File: config.mk
export PLATFORM = ihp-sg13g2
export DESIGN_NAME = stall_ctrl
export DESIGN_NICKNAME = d
export VERILOG_FILES = /design/src/rtl/stall_ctrl.sv
export SDC_FILE = /design/constraint.sdc
export NUM_CORES = 1
export LEC_CHECK = 0
export BUFFER_PORTS_ARGS = -buffer_cell sg13g2_buf_2
export CAP_MARGIN = 0
export CELL_PAD_IN_SITES_DETAIL_PLACEMENT = 1
export CELL_PAD_IN_SITES_GLOBAL_PLACEMENT = 1
export CORE_AREA = 35 35 98 101
export DETAILED_ROUTE_END_ITERATION = 16
export DIE_AREA = 0 0 133 136
export MAX_ROUTING_LAYER = Metal4
export PLACE_DENSITY_LB_ADDON = 0.1
export SLEW_MARGIN = 25
export SYNTH_ARGS = -nofsm -noshare
export SYNTH_HDL_FRONTEND = slang
export SYNTH_SLANG_ARGS = --single-unit
export TNS_END_PERCENT = 30
File: constraint.sdc
create_clock -name clk -period 5.2 [get_ports clk]
set_clock_uncertainty 0.2 [all_clocks]
set_input_delay 1.3 -clock clk [delete_from_list [all_inputs] [get_ports clk]]
set_output_delay 1.3 -clock clk [all_outputs]
set_load 0.02 [all_outputs]
File: src/rtl/stall_ctrl.sv
// Pipeline stall/flush controller: merges load-use, multi-cycle MDU and MEM-wait
// requests into a prefix-shaped stall vector and sequences MDU completion and flushes.
module stall_ctrl #(
  parameter int unsigned CNT_W = 6
) (
  input  logic             clk,
  input  logic             rst,
  input  logic             ld_use_i,
  input  logic             mdu_start_i,
  input  logic [CNT_W-1:0] mdu_cycles_i,
  input  logic             mem_wait_i,
  input  logic             flush_i,
  output logic             stall_if,
  output logic             stall_id,
  output logic             stall_ex,
  output logic             stall_mem,
  output logic             flush_o,
  output logic             mdu_done_o,
  output logic             busy_o
);

  typedef enum logic {
    IDLE = 1'b0,
    BUSY = 1'b1
  } state_t;

  state_t           state;
  logic [CNT_W-1:0] cnt;
  logic             flush_pend;

  logic start_long;
  logic start_short;
  logic cnt_zero;
  logic mdu_stall;
  logic ld_stall;

  // Zero-latency request merge; a flush overrides the EX/ID requests but never MEM wait.
  always_comb begin
    flush_o     = (flush_i | flush_pend) & ~mem_wait_i;
    cnt_zero    = (cnt == '0);
    start_long  = (state == IDLE) & mdu_start_i & (mdu_cycles_i > CNT_W'(1)) & ~flush_o;
    start_short = (state == IDLE) & mdu_start_i & (mdu_cycles_i <= CNT_W'(1)) & ~flush_o;
    mdu_stall   = start_long | ((state == BUSY) & ~cnt_zero & ~flush_o);
    ld_stall    = ld_use_i & ~flush_o;
    mdu_done_o  = ~flush_o & ~mem_wait_i & (start_short | ((state == BUSY) & cnt_zero));
    stall_mem   = mem_wait_i;
    stall_ex    = mem_wait_i | mdu_stall;
    stall_id    = mem_wait_i | mdu_stall | ld_stall;
    stall_if    = mem_wait_i | mdu_stall | ld_stall;
    busy_o      = (state == BUSY);
  end

  // The start cycle counts as the first latency cycle, so BUSY is loaded with N-2.
  always_ff @(posedge clk or posedge rst) begin
    if (rst) begin
      state      <= IDLE;
      cnt        <= '0;
      flush_pend <= 1'b0;
    end else if (flush_o) begin
      state      <= IDLE;
      cnt        <= '0;
      flush_pend <= 1'b0;
    end else begin
      if (flush_i & mem_wait_i) begin
        flush_pend <= 1'b1;
      end
      case (state)
        IDLE: begin
          if (start_long) begin
            state <= BUSY;
            cnt   <= mdu_cycles_i - CNT_W'(2);
          end
        end
        BUSY: begin
          if (!cnt_zero) begin
            cnt <= cnt - CNT_W'(1);
          end else if (!mem_wait_i) begin
            state <= IDLE;
          end
        end
        default: state <= IDLE;
      endcase
    end
  end

endmodule

* Word-level counts from Yosys, hierarchy flattened
Index checks and enable logic that the tools add are counted.
** Word-level totals
- Flip-flop bits (word level) :: 8
- Output and inout port bits :: 7
** Operators by class
- Multiplexer cells :: 11
- Bitwise gates (word level) :: 22
- Order comparisons :: 2
- Reductions and logical operators :: 3
- Equality and inequality tests :: 2
- Add/subtract/negate cells :: 2
** Operators with widths (count)
- 6-bit 2-to-1 mux :: 3
- 1-bit bitwise AND :: 13
- 6-bit one-hot mux with 2 select lines :: 1
- 6-bit by 1-bit > comparator with 1-bit output (second input constant) :: 1
- 6-bit by 1-bit <= comparator with 1-bit output (second input constant) :: 1
- 6-bit zero test :: 1
- 1-bit 2-to-1 mux :: 6
- 3-bit != test (second input constant) :: 2
- 6-bit by 1-bit subtractor with 6-bit output (second input constant) :: 1
- 6-bit by 2-bit subtractor with 6-bit output (second input constant) :: 1
- 1-bit OR :: 5
- 1-bit inverter :: 4
- 1-bit one-hot mux with 2 select lines :: 1
- 2-bit AND reduction :: 1
- 2-bit nonzero test :: 1

* Logic depth before layout (Yosys ltp)
Gate-level depths: netlist of the first run.
- Depth after elaboration :: 7
- Mapped depth :: 7
- Mapped depth without buffers :: 5

* Least setup slack after synthesis of the first run
Ideal clock, no wire load.
- Kind :: input-to-output
- Start :: input mdu_cycles_i[2]
- End :: output stall_if
- Arrival time :: 2158 ps
- Slack :: 1542 ps
- Stages on the path :: 6
- Cell sequence :: or4_1 -> o21ai_1 -> and2_1 -> buf_8 -> a21oi_2 -> buf_1
** Between the ends
- Longest elaborated chain between the ends :: 6
** Ends and longest elaborated chain
- start: declaration :: RTL line 10 : input logic [CNT_W-1:0] mdu_cycles_i,
- 6-bit by 1-bit > comparator with 1-bit output :: RTL line 41 : start_long = (state == IDLE) & mdu_start_i & (mdu_cycles_i > CNT_W'(1)) & ~flush_o;
- 1-bit bitwise AND (2 in a row) :: RTL line 41
- 1-bit OR :: RTL line 43 : mdu_stall = start_long | ((state == BUSY) & ~cnt_zero & ~flush_o);
- 1-bit OR (2 in a row)
- end: declaration :: RTL line 13 : output logic stall_if,
Every way passes these cells.

* Final worst setup path of the first run
- Start :: input mdu_cycles_i[2]
- End :: output stall_id
** Between the ends
- Longest elaborated chain between the ends :: 6
** Ends and longest elaborated chain
- 6-bit by 1-bit > comparator with 1-bit output :: RTL line 41
- 1-bit bitwise AND (2 in a row) :: RTL line 41
- 1-bit OR :: RTL line 43
- 1-bit OR (2 in a row) :: RTL line 48 : stall_id = mem_wait_i | mdu_stall | ld_stall;
- end: declaration :: RTL line 14 : output logic stall_id,
Every way passes these cells.

==> results.md, run 1 <==
* Status: finished, final reports clean
* Critical Path AT at around 2.3 ns
* Most area-consuming cells after synthesis: dfrbpq_1, o21ai_1, a21o_1
* DRC at 0
* Die W at ~130 µm
* RSZ-0062 raised after global routing: no
* Worst Path Required at 3.70 ns
* Port bufs at 18
* Register area share after synthesis at 37.6%
* Clk root buf: buf_2
* Initial Util at around 27%
* CP Cell Sequence: buf_2 -> or4_1 -> o21ai_1 -> and2_1 -> a21oi_2 -> buf_2
* Slew HR at 89.4%
* First-pass GRT wire length at around 4.1 mm
* Most used cell, CP: buf_2
* CTS Buf Count at 3
* Lkg Pwr at 157 nW
* CTS Sinks at 8
* Via count at ~560
* Period minus WS final at around 3.8 ns
* Startpoint class of the critical path: primary input
* Wire per inst at between 20 and 30 µm
* Die area at 18100 µm²
* CP top delay family: simple AND/OR/NAND/NOR gates
* Die Ht at about 140 µm
* Cell variety after synth at 25
* Setup violations, final at 0
* Vias in the first global route at ~630
* Tap cells at 0
* Post-synth top flop: dfrbpq_1
* Clock buffer depth at 2
* Fillers at a little under 300
* Power Dens Cells at ~180 nW/µm²
* Pins over their fanout limit at 0
* Worst-Skew Late Latency at about 0.15 ns
* Initial antenna violation count at 0
* Metal4 WL at 0 µm
* Max Cap Viol at 0
* Worst Path Class, Setup: primary input to output pin
* Yosys reg bits at 8
* CTS tree: built
* Core Footprint at 3800 µm²
* Gr ovfl total at 0
* WL Metal3 at 1.32 mm
* Share of layout cells above drive strength 1 at roughly a quarter
* Post-CTS Hold Fix Bufs at 0
* Largest net degree at the start of global routing at 9
* Post-CTS sizing at 0
* Share of the synthesized area in the top cell type at ~38%
* Final Hold Viols at 0
* Setup bufs post-CTS at 0
* Gr usage total at under 10%
* Worst hold slack at about 0.11 ns
* H-tree Lvls at 1
* Post-Place Cells at between 80 and 90
* Pre-Repair DR Iteration Count at 3
* Critical path buffers and inverters at 2
* 1st-iter DRT viols at 19
* Synth warn at 1
* CP max stage delay at approximately 0.25 ns
* Worst setup EP type: output pin
* Antenna cells at 0
* # rows at 16
* Peak VDD IR at 0.000474 V
* Mapped Nets at between 80 and 90
* Final Instance Area at 1190 µm²
* Worst-path clk slew at about 0.05 ns
* I/O Pins at 19
* Cell with the most instances after synthesis: o21ai_1
* Syn Std Cell Area at 1040 µm²
* DP Wirelength at 2.34 mm
* Synth cell count leaders: o21ai_1, dfrbpq_1, inv_1, nor2_1
* Vias/cell at between 6 and 7
* Syn_area_per_cell at 14.1 µm²
* Worst-margin pin slew at about 0.27 ns
* Post-synth top area cell: dfrbpq_1
* Hold Path Class: flop to flop
* Fin. max-slew vios at 0
* Maximum fanout along the worst path at 6
* Final period util at between 70% and 80%
* Placer Congestion at between 0.6 and 0.7
* CP max stage cell: o21ai_1
* DRT Metal2 WL at about 1.4 mm
* Mapped Cells at 74
* Post-route setup TNS at 0 ns
* Max Fclk at roughly 260 MHz
* Routed WL at 2.68 mm
* DRT antenna net count at 0
* Final layout net count at roughly 110
* Non-Filler Instances at 92
* Area grow syn2layout at 14.4%
* Placed Area at 1170 µm²
==> kinds of logic (layout without fill, tap and decap cells) <==
logic type                Yosys count  count (layout)  synth area share [%]
and+or+nand+nor                    32              32                  29.4
xor gates and xnor gates            1               1                  1.39
buffers and inverters              10              28                  7.65
DFF                                 8               8                  37.6
AOI/OAI and AO/OA                  21              21                  20.5
muxes                               2               2                  3.48
==> tightest hold or removal path: cells and delay by family (launching register included) <==
kind / cells / cell delay, ns
flops: 1 / 0.19
simple gates: 2 / 0.09
==> metrics by stage <==
| stage | setup WS [ns] | power, W | utilization (%) |
|---|---|---|---|
| 6_report | 1.39 | 0.000216 | 31.4 |
| 5_1_grt | 1.32 | 0.000229 | 31.4 |
| 4_1_cts | 1.39 | 0.000217 | 31.4 |
| 3_5_place_dp | 1.39 | 0.000193 | 30.7 |
| 3_3_place_gp | 1.42 | 0.000195 | 30.7 |
| 2_1_floorplan | 1.54 | 0.000177 | - |
==> where the power goes <==
group          internal [W]  switching (W)
Combinational     0.0000331      0.0000423
Sequential         0.000108     0.00000899
Clock             0.0000114      0.0000123
Total              0.000152      0.0000636
==> registers in the layout, summed over array words and instances (netlist names) <==
name	cells
cnt	6
busy_o	1
flush_pend	1
==> routing by layer <==
layer   up-vias  global-route usage (%)  part of all wire, %
Metal5        -                       -                    0
Metal2      259                    4.64                   51
Metal3        0                    3.85                   49
Metal1      299                       -                    -
Metal4        0                       0                    0
==> layout make-up <==
class	count	area [µm²]	share of cell area (%)
sequential	8	392	32.8
clock buffer	3	27.2	2.28
timing repair buffer	19	171	14.3
multi-input combinational	56	572	47.9
inverter	6	32.7	2.74
==> cell usage in the layout, fill, tap and decap left out, types with 3 or more instances in the layout <==
| cell | Yosys | layout |
|---|---|---|
| a21o_1 | 4 | 4 |
| buf_2 | 1 | 21 |
| nor2b_1 | 4 | 4 |
| nor2_1 | 6 | 6 |
| or2_1 | 3 | 3 |
| o21ai_1 | 10 | 10 |
| nand4_1 | 3 | 3 |
| dfrbpq_1 | 8 | 8 |
| a21oi_1 | 4 | 4 |
| inv_1 | 6 | 6 |
| nand2b_1 | 4 | 4 |
==> worst paths after layout <==
| kind | startpoint | end | slack, ns | cells after the start |
|---|---|---|---|---|
| max in group asynchronous | rst | cnt[4]$_DFFE_PP0P_ | 3.43 | 2 |
| worst max-delay path | mdu_cycles_i[2] | stall_id | 1.39 | 6 |
| worst max register to register | busy_o$_DFF_PP0_ | cnt[3]$_DFFE_PP0P_ | 3.86 | 5 |
| worst min-delay path | flush_pend$_DFFE_PP0P_ | flush_pend$_DFFE_PP0P_ | 0.11 | 2 |
| worst min register to register | flush_pend$_DFFE_PP0P_ | flush_pend$_DFFE_PP0P_ | 0.11 | 2 |
| min in group asynchronous | rst | flush_pend$_DFFE_PP0P_ | 1.35 | 2 |
Note: power is estimated with default switching activity, not from simulation.
==> run 2: changes to the inputs <==
==> constraint.sdc (replaced) <==
create_clock -name clk -period 3.5 [get_ports clk]
set_clock_uncertainty 0.2 [all_clocks]
set_input_delay 0.875 -clock clk [delete_from_list [all_inputs] [get_ports clk]]
set_output_delay 0.875 -clock clk [all_outputs]
set_load 0.02 [all_outputs]
==> run 2 against run 1 <==
Compared with the run above:
- routed wire length decreased by 0.67%
- count of clock-buffer cells in the layout stayed put
- setup slack worse by 0.86 ns
- hold slack gained 0.00072 ns
- critical path depth did not move
- critical endpoint unchanged
- largest cell class unchanged
==> results.md, run 2 (same netlist as run 1, synthesis figures left out) <==
* Status: finished, final reports clean
* CP top delay family: simple AND/OR/NAND/NOR gates
* Lkg Pwr at roughly 160 nW
* Most frequent cells in the layout: buf_2, o21ai_1, dfrbpq_1
* Worst-path clk slew at approximately 0.04 ns
* # rows at 16
* Final Hold Viols at 0
* Clock buffer depth at 2
* CP max stage delay at around 0.25 ns
* Gr usage total at ~2.9%
* Worst Setup EP: stall_id
* CP startpoint: mdu_cycles_i[2]
* CTS Sinks at 8
* Die Ht at 136 µm
* Worst-Skew Late Latency at around 0.15 ns
* Tap cells at 0
* Slew HR at slightly below 90%
* Peak VDD IR at roughly 0.0010 V
* Port bufs at 18
* H-tree Lvls at 1
* R2R cell count at 5
* DRT antenna net count at 0
* Antenna cells at 0
* Die W at between 100 and 150 µm
* Clk root buf: buf_2
* Routed WL at ~2.7 mm
* Clock share of power at about 11%
* Critical path buffers and inverters at 2
* CTS tree: built
* FF-to-FF Start: busy_o$_DFF_PP0_
* Share of layout cells above drive strength 1 at 25.0%
* Combinational share of power at between 30% and 40%
* Via count at between 500 and 600
* I/O Pins at 19
* 1st-iter DRT viols at 15
* DRC at 0
* Final layout net count at roughly 110
* Max Cap Viol at 0
* Worst setup EP type: output pin
* Core Footprint at 3800 µm²
* RSZ-0062 raised after global routing: no
* Initial Util at a little over a quarter
* WL Metal3 at 1.31 mm
* Worst-margin pin slew at ~0.27 ns
* Critical path depth in cells at 6
* Fin. max-slew vios at 0
* Sw Pwr at approximately 0.000093 W
* Power share of the sequential group at around 54%
* Setup bufs post-CTS at 0
* Switching fraction of total power at 29.2%
* Metal4 WL at 34 µm
* DP Wirelength at between 2 and 2.5 mm
* Area grow syn2layout at 14.4%
* Most common cell after layout, fill and taps aside: buf_2
* Die area at ~18000 µm²
* DRT Metal2 WL at between 1 and 1.5 mm
* Initial antenna violation count at 0
* Vias in the first global route at around 620
* CTS Buf Count at 3
* Crit path setup slack, layout at around 0.53 ns
* Final period util at 84.8%
* Pre-Repair DR Iteration Count at 4
* Max Fclk at approximately 340 MHz
* Setup violations, final at 0
* Min-delay src: flush_pend$_DFFE_PP0P_
* DP Worst Slack at between 0.5 and 0.6 ns
* First-pass GRT wire length at around 4.1 mm
* Post-CTS sizing at 0
* Pins over their fanout limit at 0
* Post-route setup TNS at 0 ns
* Internal at ~0.00023 W
* Most used cell, CP: buf_2
* Gr ovfl total at 0
* Worst hold slack at between 0.1 and 0.15 ns
* Startpoint class of the critical path: primary input
* Vias/cell at around 6.1
* Critical Path AT at between 1.5 and 2 ns
* Wire per inst at 28.9 µm
* R2R Path End: cnt[3]$_DFFE_PP0P_
* Post-CTS Hold Fix Bufs at 0
* Worst Path Required at 2.42 ns
* Reg2Reg Setup Slack at 2.15 ns
* Worst Path Class, Setup: primary input to output pin
* Largest register FFs at 6
* Largest net degree at the start of global routing at 9
* Power Dens Cells at 267 nW/µm²
* Maximum fanout along the worst path at 6
* CP Cell Sequence: buf_2 -> or4_1 -> o21ai_1 -> and2_1 -> a21oi_2 -> buf_2
* Placer Congestion at 0.624
* Register with the highest flop count: cnt
* CP max stage cell: o21ai_1
* Period minus WS final at about 3.0 ns
* Hold Path Class: flop to flop
run 2: cell counts in the layout (fill, tap and decap cells not counted):
No cell type changed its count.
run 2: layer usage:
| metal | vias to the layer above | part of all wire, % | track usage (%) |
|---|---|---|---|
| Metal1 | 300 | - | - |
| Metal5 | - | 0 | - |
| Metal4 | 0 | 1.3 | 0 |
| Metal3 | 6 | 49 | 3.73 |
| Metal2 | 259 | 50 | 4.64 |
run 2: worst min-delay path by stage:
stage / end / slack, ns / depth (start not counted)
4_1_cts: flush_pend$_DFFE_PP0P_ / 0.11 / 2
3_5_place_dp: flush_pend$_DFFE_PP0P_ / 0.1 / 2
2_1_floorplan: cnt[3]$_DFFE_PP0P_ / 0.08 / 2
5_1_grt: flush_pend$_DFFE_PP0P_ / 0.14 / 2
3_3_place_gp: flush_pend$_DFFE_PP0P_ / 0.1 / 2
6_report: flush_pend$_DFFE_PP0P_ / 0.11 / 2
run 2: layout make-up:
class	count	area, µm²
clock buffer	3	27.2
fill	291	2610
inverter	6	32.7
multi-input combinational	56	572
sequential	8	392
timing repair buffer	19	171
run 2: worst register-to-register path, stage by stage, from the launching register on:
cell	delay [ns]
dfrbpq_1	0.22
buf_1	0.16
nor2b_1	0.27
nand3b_1	0.16
a21o_1	0.13
o21ai_1	0.07
run 2: power by group through the flow:
stage / Sequential (W) / Clock (W) / Combinational (W)
2_1_floorplan: 0.000171 / 0 / 0.0000928
3_3_place_gp: 0.000175 / 0 / 0.000114
3_5_place_dp: 0.000175 / 0 / 0.000112
4_1_cts: 0.000173 / 0.0000352 / 0.000113
5_1_grt: 0.000175 / 0.0000384 / 0.000124
6_report: 0.000173 / 0.0000345 / 0.000111
run 2: stage by stage:
stage	utilization, %	cells	power (W)	instance area [µm²]
after floorplan	-	74	0.000264	1040
after global placement	30.7	89	0.000289	1170
after detailed placement	30.7	89	0.000287	1170
after CTS	31.4	92	0.000321	1190
after global routing	31.4	92	0.000338	1190
final	31.4	92	0.000319	1190
==> run 3: changes to the inputs <==
--- a/config.mk
+++ b/config.mk
@@ -5,6 +5,7 @@
 export SDC_FILE = /design/constraint.sdc
 export NUM_CORES = 1
 export LEC_CHECK = 0
+export ABC_AREA = 1
 export BUFFER_PORTS_ARGS = -buffer_cell sg13g2_buf_2
 export CAP_MARGIN = 0
 export CELL_PAD_IN_SITES_DETAIL_PLACEMENT = 1
==> constraint.sdc (replaced) <==
create_clock -name clk -period 3.1 [get_ports clk]
set_clock_uncertainty 0.2 [all_clocks]
set_input_delay 0.775 -clock clk [delete_from_list [all_inputs] [get_ports clk]]
set_output_delay 0.775 -clock clk [all_outputs]
set_load 0.02 [all_outputs]
==> run 3 against run 2 <==
Compared with the run above:
- total power up 50%
- clock power up 22%
- utilization up 2.5 points
- final area up 7.9%
- sequential share of layout area down 2.4 points
- synthesized area up 5.9%
- via count up 5.7%
- largest cell class unchanged
==> results.md, run 3 <==
* Pre-Repair DR Iteration Count at 3
* Syn_area_per_cell at between 10 and 15 µm²
* Die W at 133 µm
* Area grow syn2layout at 16.6%
* Mapped Nets at roughly 110
* Yosys reg bits at 8
* Most frequent cells in the layout: buf_2, inv_1, nand2_1
* Setup bufs post-CTS at 0
* Period minus WS final at ~2.6 ns
* Status: finished, final reports clean
* Maximum fanout along the worst path at 4
* Post-synth top area cell: dfrbpq_1
* Lkg Pwr at roughly 150 nW
* Max Cap Viol at 0
* Critical path buffers and inverters at 2
* Worst-Skew Late Latency at between 0.15 and 0.2 ns
* Power Dens Cells at 372 nW/µm²
* H-tree Lvls at 1
* DP Worst Slack at around 0.49 ns
* Vias in the first global route at about 670
* Worst hold slack at ~0.11 ns
* Post-synthesis mux area share at 0%
* Core Footprint at around 3800 µm²
* Register area share after synthesis at between 30 and 40%
* Largest register FFs at 6
* Die Ht at 136 µm
* Mapped Cells at 93
* CP top delay family: simple AND/OR/NAND/NOR gates
* Largest family of logic cells by synthesized area: simple AND/OR/NAND/NOR gates
* Placer Congestion at about 0.60
* Cell variety after synth at 21
* Startpoint class of the critical path: primary input
* Worst setup EP type: output pin
* Clock buffer depth at 2
* Power share of the sequential group at 46.4%
* DP Wirelength at about 2.4 mm
* Setup violations, final at 0
* RSZ-0062 raised after global routing: no
* Slew HR at about 90%
* # rows at 16
* Final Hold Viols at 0
* Wire per inst at around 25 µm
* Post-CTS sizing at 0
* Initial antenna violation count at 0
* Post-route setup TNS at 0 ns
* Post-synthesis compound-gate area fraction at roughly an eighth
* DRC at 0
* Synth cell count leaders: inv_1, nand2_1, nor2_1, nand3_1, dfrbpq_1
* Switching fraction of total power at a little under two fifths
* Initial Util at between 20% and 30%
* CP Cell Sequence: buf_2 -> nor3_2 -> nand3_1 -> nand3_1 -> nand2_2 -> nor2_1 -> o21ai_1 -> buf_2
* Register with the highest flop count: cnt
* Post-synthesis xor/xnor area fraction at under 10%
* Routed WL at around 2.8 mm
* Synth warn at 1
* Crit path setup slack, layout at approximately 0.5 ns
* Clock share of power at ~8.8%
* Cell with the most instances after synthesis: inv_1
* Post-synthesis simple-gate area fraction at between 30% and 40%
* Hold Path Class: flop to flop
* Worst-margin pin slew at approximately 0.25 ns
* Most common cell after layout, fill and taps aside: buf_2
* Share of layout cells above drive strength 1 at between 20% and 30%
* Share of the synthesized area in the top cell type at 35.5%
* Internal at 0.000297 W
* Largest net degree at the start of global routing at 9
* Die area at 18100 µm²
* Syn Std Cell Area at 1100 µm²
* Gr usage total at between 3 and 4%
* Pins over their fanout limit at 0
* CTS Buf Count at 3
* Worst Path Required at 2.12 ns
* Antenna cells at 0
* Most area-consuming cells after synthesis: dfrbpq_1, inv_1, nand2_1
* Clk root buf: buf_2
* Final period util at 83.9%
* Critical Path AT at around 1.6 ns
* Worst Path Class, Setup: primary input to output pin
* I/O Pins at 19
* CP max stage delay at ~0.18 ns
* Post-synth top flop: dfrbpq_1
* Via count at about 600
* Port bufs at 18
* Sw Pwr at 0.000181 W
* Final layout net count at 127
* Vias/cell at 5.28
* CTS tree: built
* Peak VDD IR at a little over 0.002 V
* 1st-iter DRT viols at 9
* Gr ovfl total at 0
* Max Fclk at between 300 and 400 MHz
* Tap cells at 0
* Fin. max-slew vios at 0
* DRT antenna net count at 0
* Worst-path clk slew at 0.05 ns
* Combinational share of power at between 40 and 50%
* CP max stage cell: nand3_1
* Final core area utilization at 33.9%
* First-pass GRT wire length at 4.35 mm
* CTS Sinks at 8
* Post-CTS Hold Fix Bufs at 0
[run 3: cell count changes in the layout (fill, tap and decap cells not counted), moves of 4 or more]
cell | before | now
nand2_1 | 2 | 13
nand2b_1 | 4 | 0
nor2_1 | 6 | 11
nand2_2 | 0 | 4
nand3_1 | 2 | 9
inv_1 | 6 | 19
[run 3: cell type report]
type / count / area [µm²]
fillers: 315 / 2510
inverters: 19 / 103
clock buffers: 3 / 27.2
repair buffers: 19 / 171
flip-flops and latches: 8 / 392
multi-input cells: 64 / 595
[run 3: routing by layer]
layer	vias up	wire, µm	global-route usage, %
Metal1	339	-	-
Metal2	256	1590	5.58
Metal3	2	1190	3.71
Metal4	0	10	0
Metal5	-	0	-
[run 3: path summary, 6_finish.rpt]
kind	from	to	slack, ns	cells past startpoint
max reg2reg	cnt[0]$_DFFE_PP0P_	cnt[2]$_DFFE_PP0P_	1.77	7
min in group asynchronous	rst	cnt[0]$_DFFE_PP0P_	0.83	2
min	cnt[4]$_DFFE_PP0P_	cnt[4]$_DFFE_PP0P_	0.11	2
min reg2reg	cnt[4]$_DFFE_PP0P_	cnt[4]$_DFFE_PP0P_	0.11	2
max in group asynchronous	rst	cnt[4]$_DFFE_PP0P_	1.85	2
max	mdu_cycles_i[2]	stall_id	0.50	8
[run 3: power groups by stage]
stage / registers, W / logic, W / clock network, W
6_report: 0.000222 / 0.000215 / 0.0000421
5_1_grt: 0.000227 / 0.000248 / 0.0000474
4_1_cts: 0.000224 / 0.000218 / 0.0000445
3_5_place_dp: 0.000226 / 0.000218 / 0
3_3_place_gp: 0.000226 / 0.000216 / 0
2_1_floorplan: 0.000222 / 0.000154 / 0
[run 3: kinds of logic after synthesis]
logic type | after synthesis
XOR/XNOR | 3
AO/OA/AOI/OAI | 14
flip-flops | 8
buffers and inverters | 21
AND/OR/NAND/NOR | 47
[run 3: stage by stage]
step / cell area (µm²) / power, W / instances
2_1_floorplan: 1100 / 0.000376 / 93
3_3_place_gp: 1260 / 0.000442 / 110
3_5_place_dp: 1260 / 0.000444 / 110
4_1_cts: 1290 / 0.000487 / 113
5_1_grt: 1290 / 0.000522 / 113
6_report: 1290 / 0.000479 / 113
[run 3: worst register-to-register path, stage by stage (launching register included)]
cell and delay (ns):
dfrbpq_1 0.22, nor2_2 0.12, nand2_2 0.08, nor2_2 0.08
nand3_1 0.16, nand2_2 0.09, nand2_2 0.14, o21ai_1 0.12
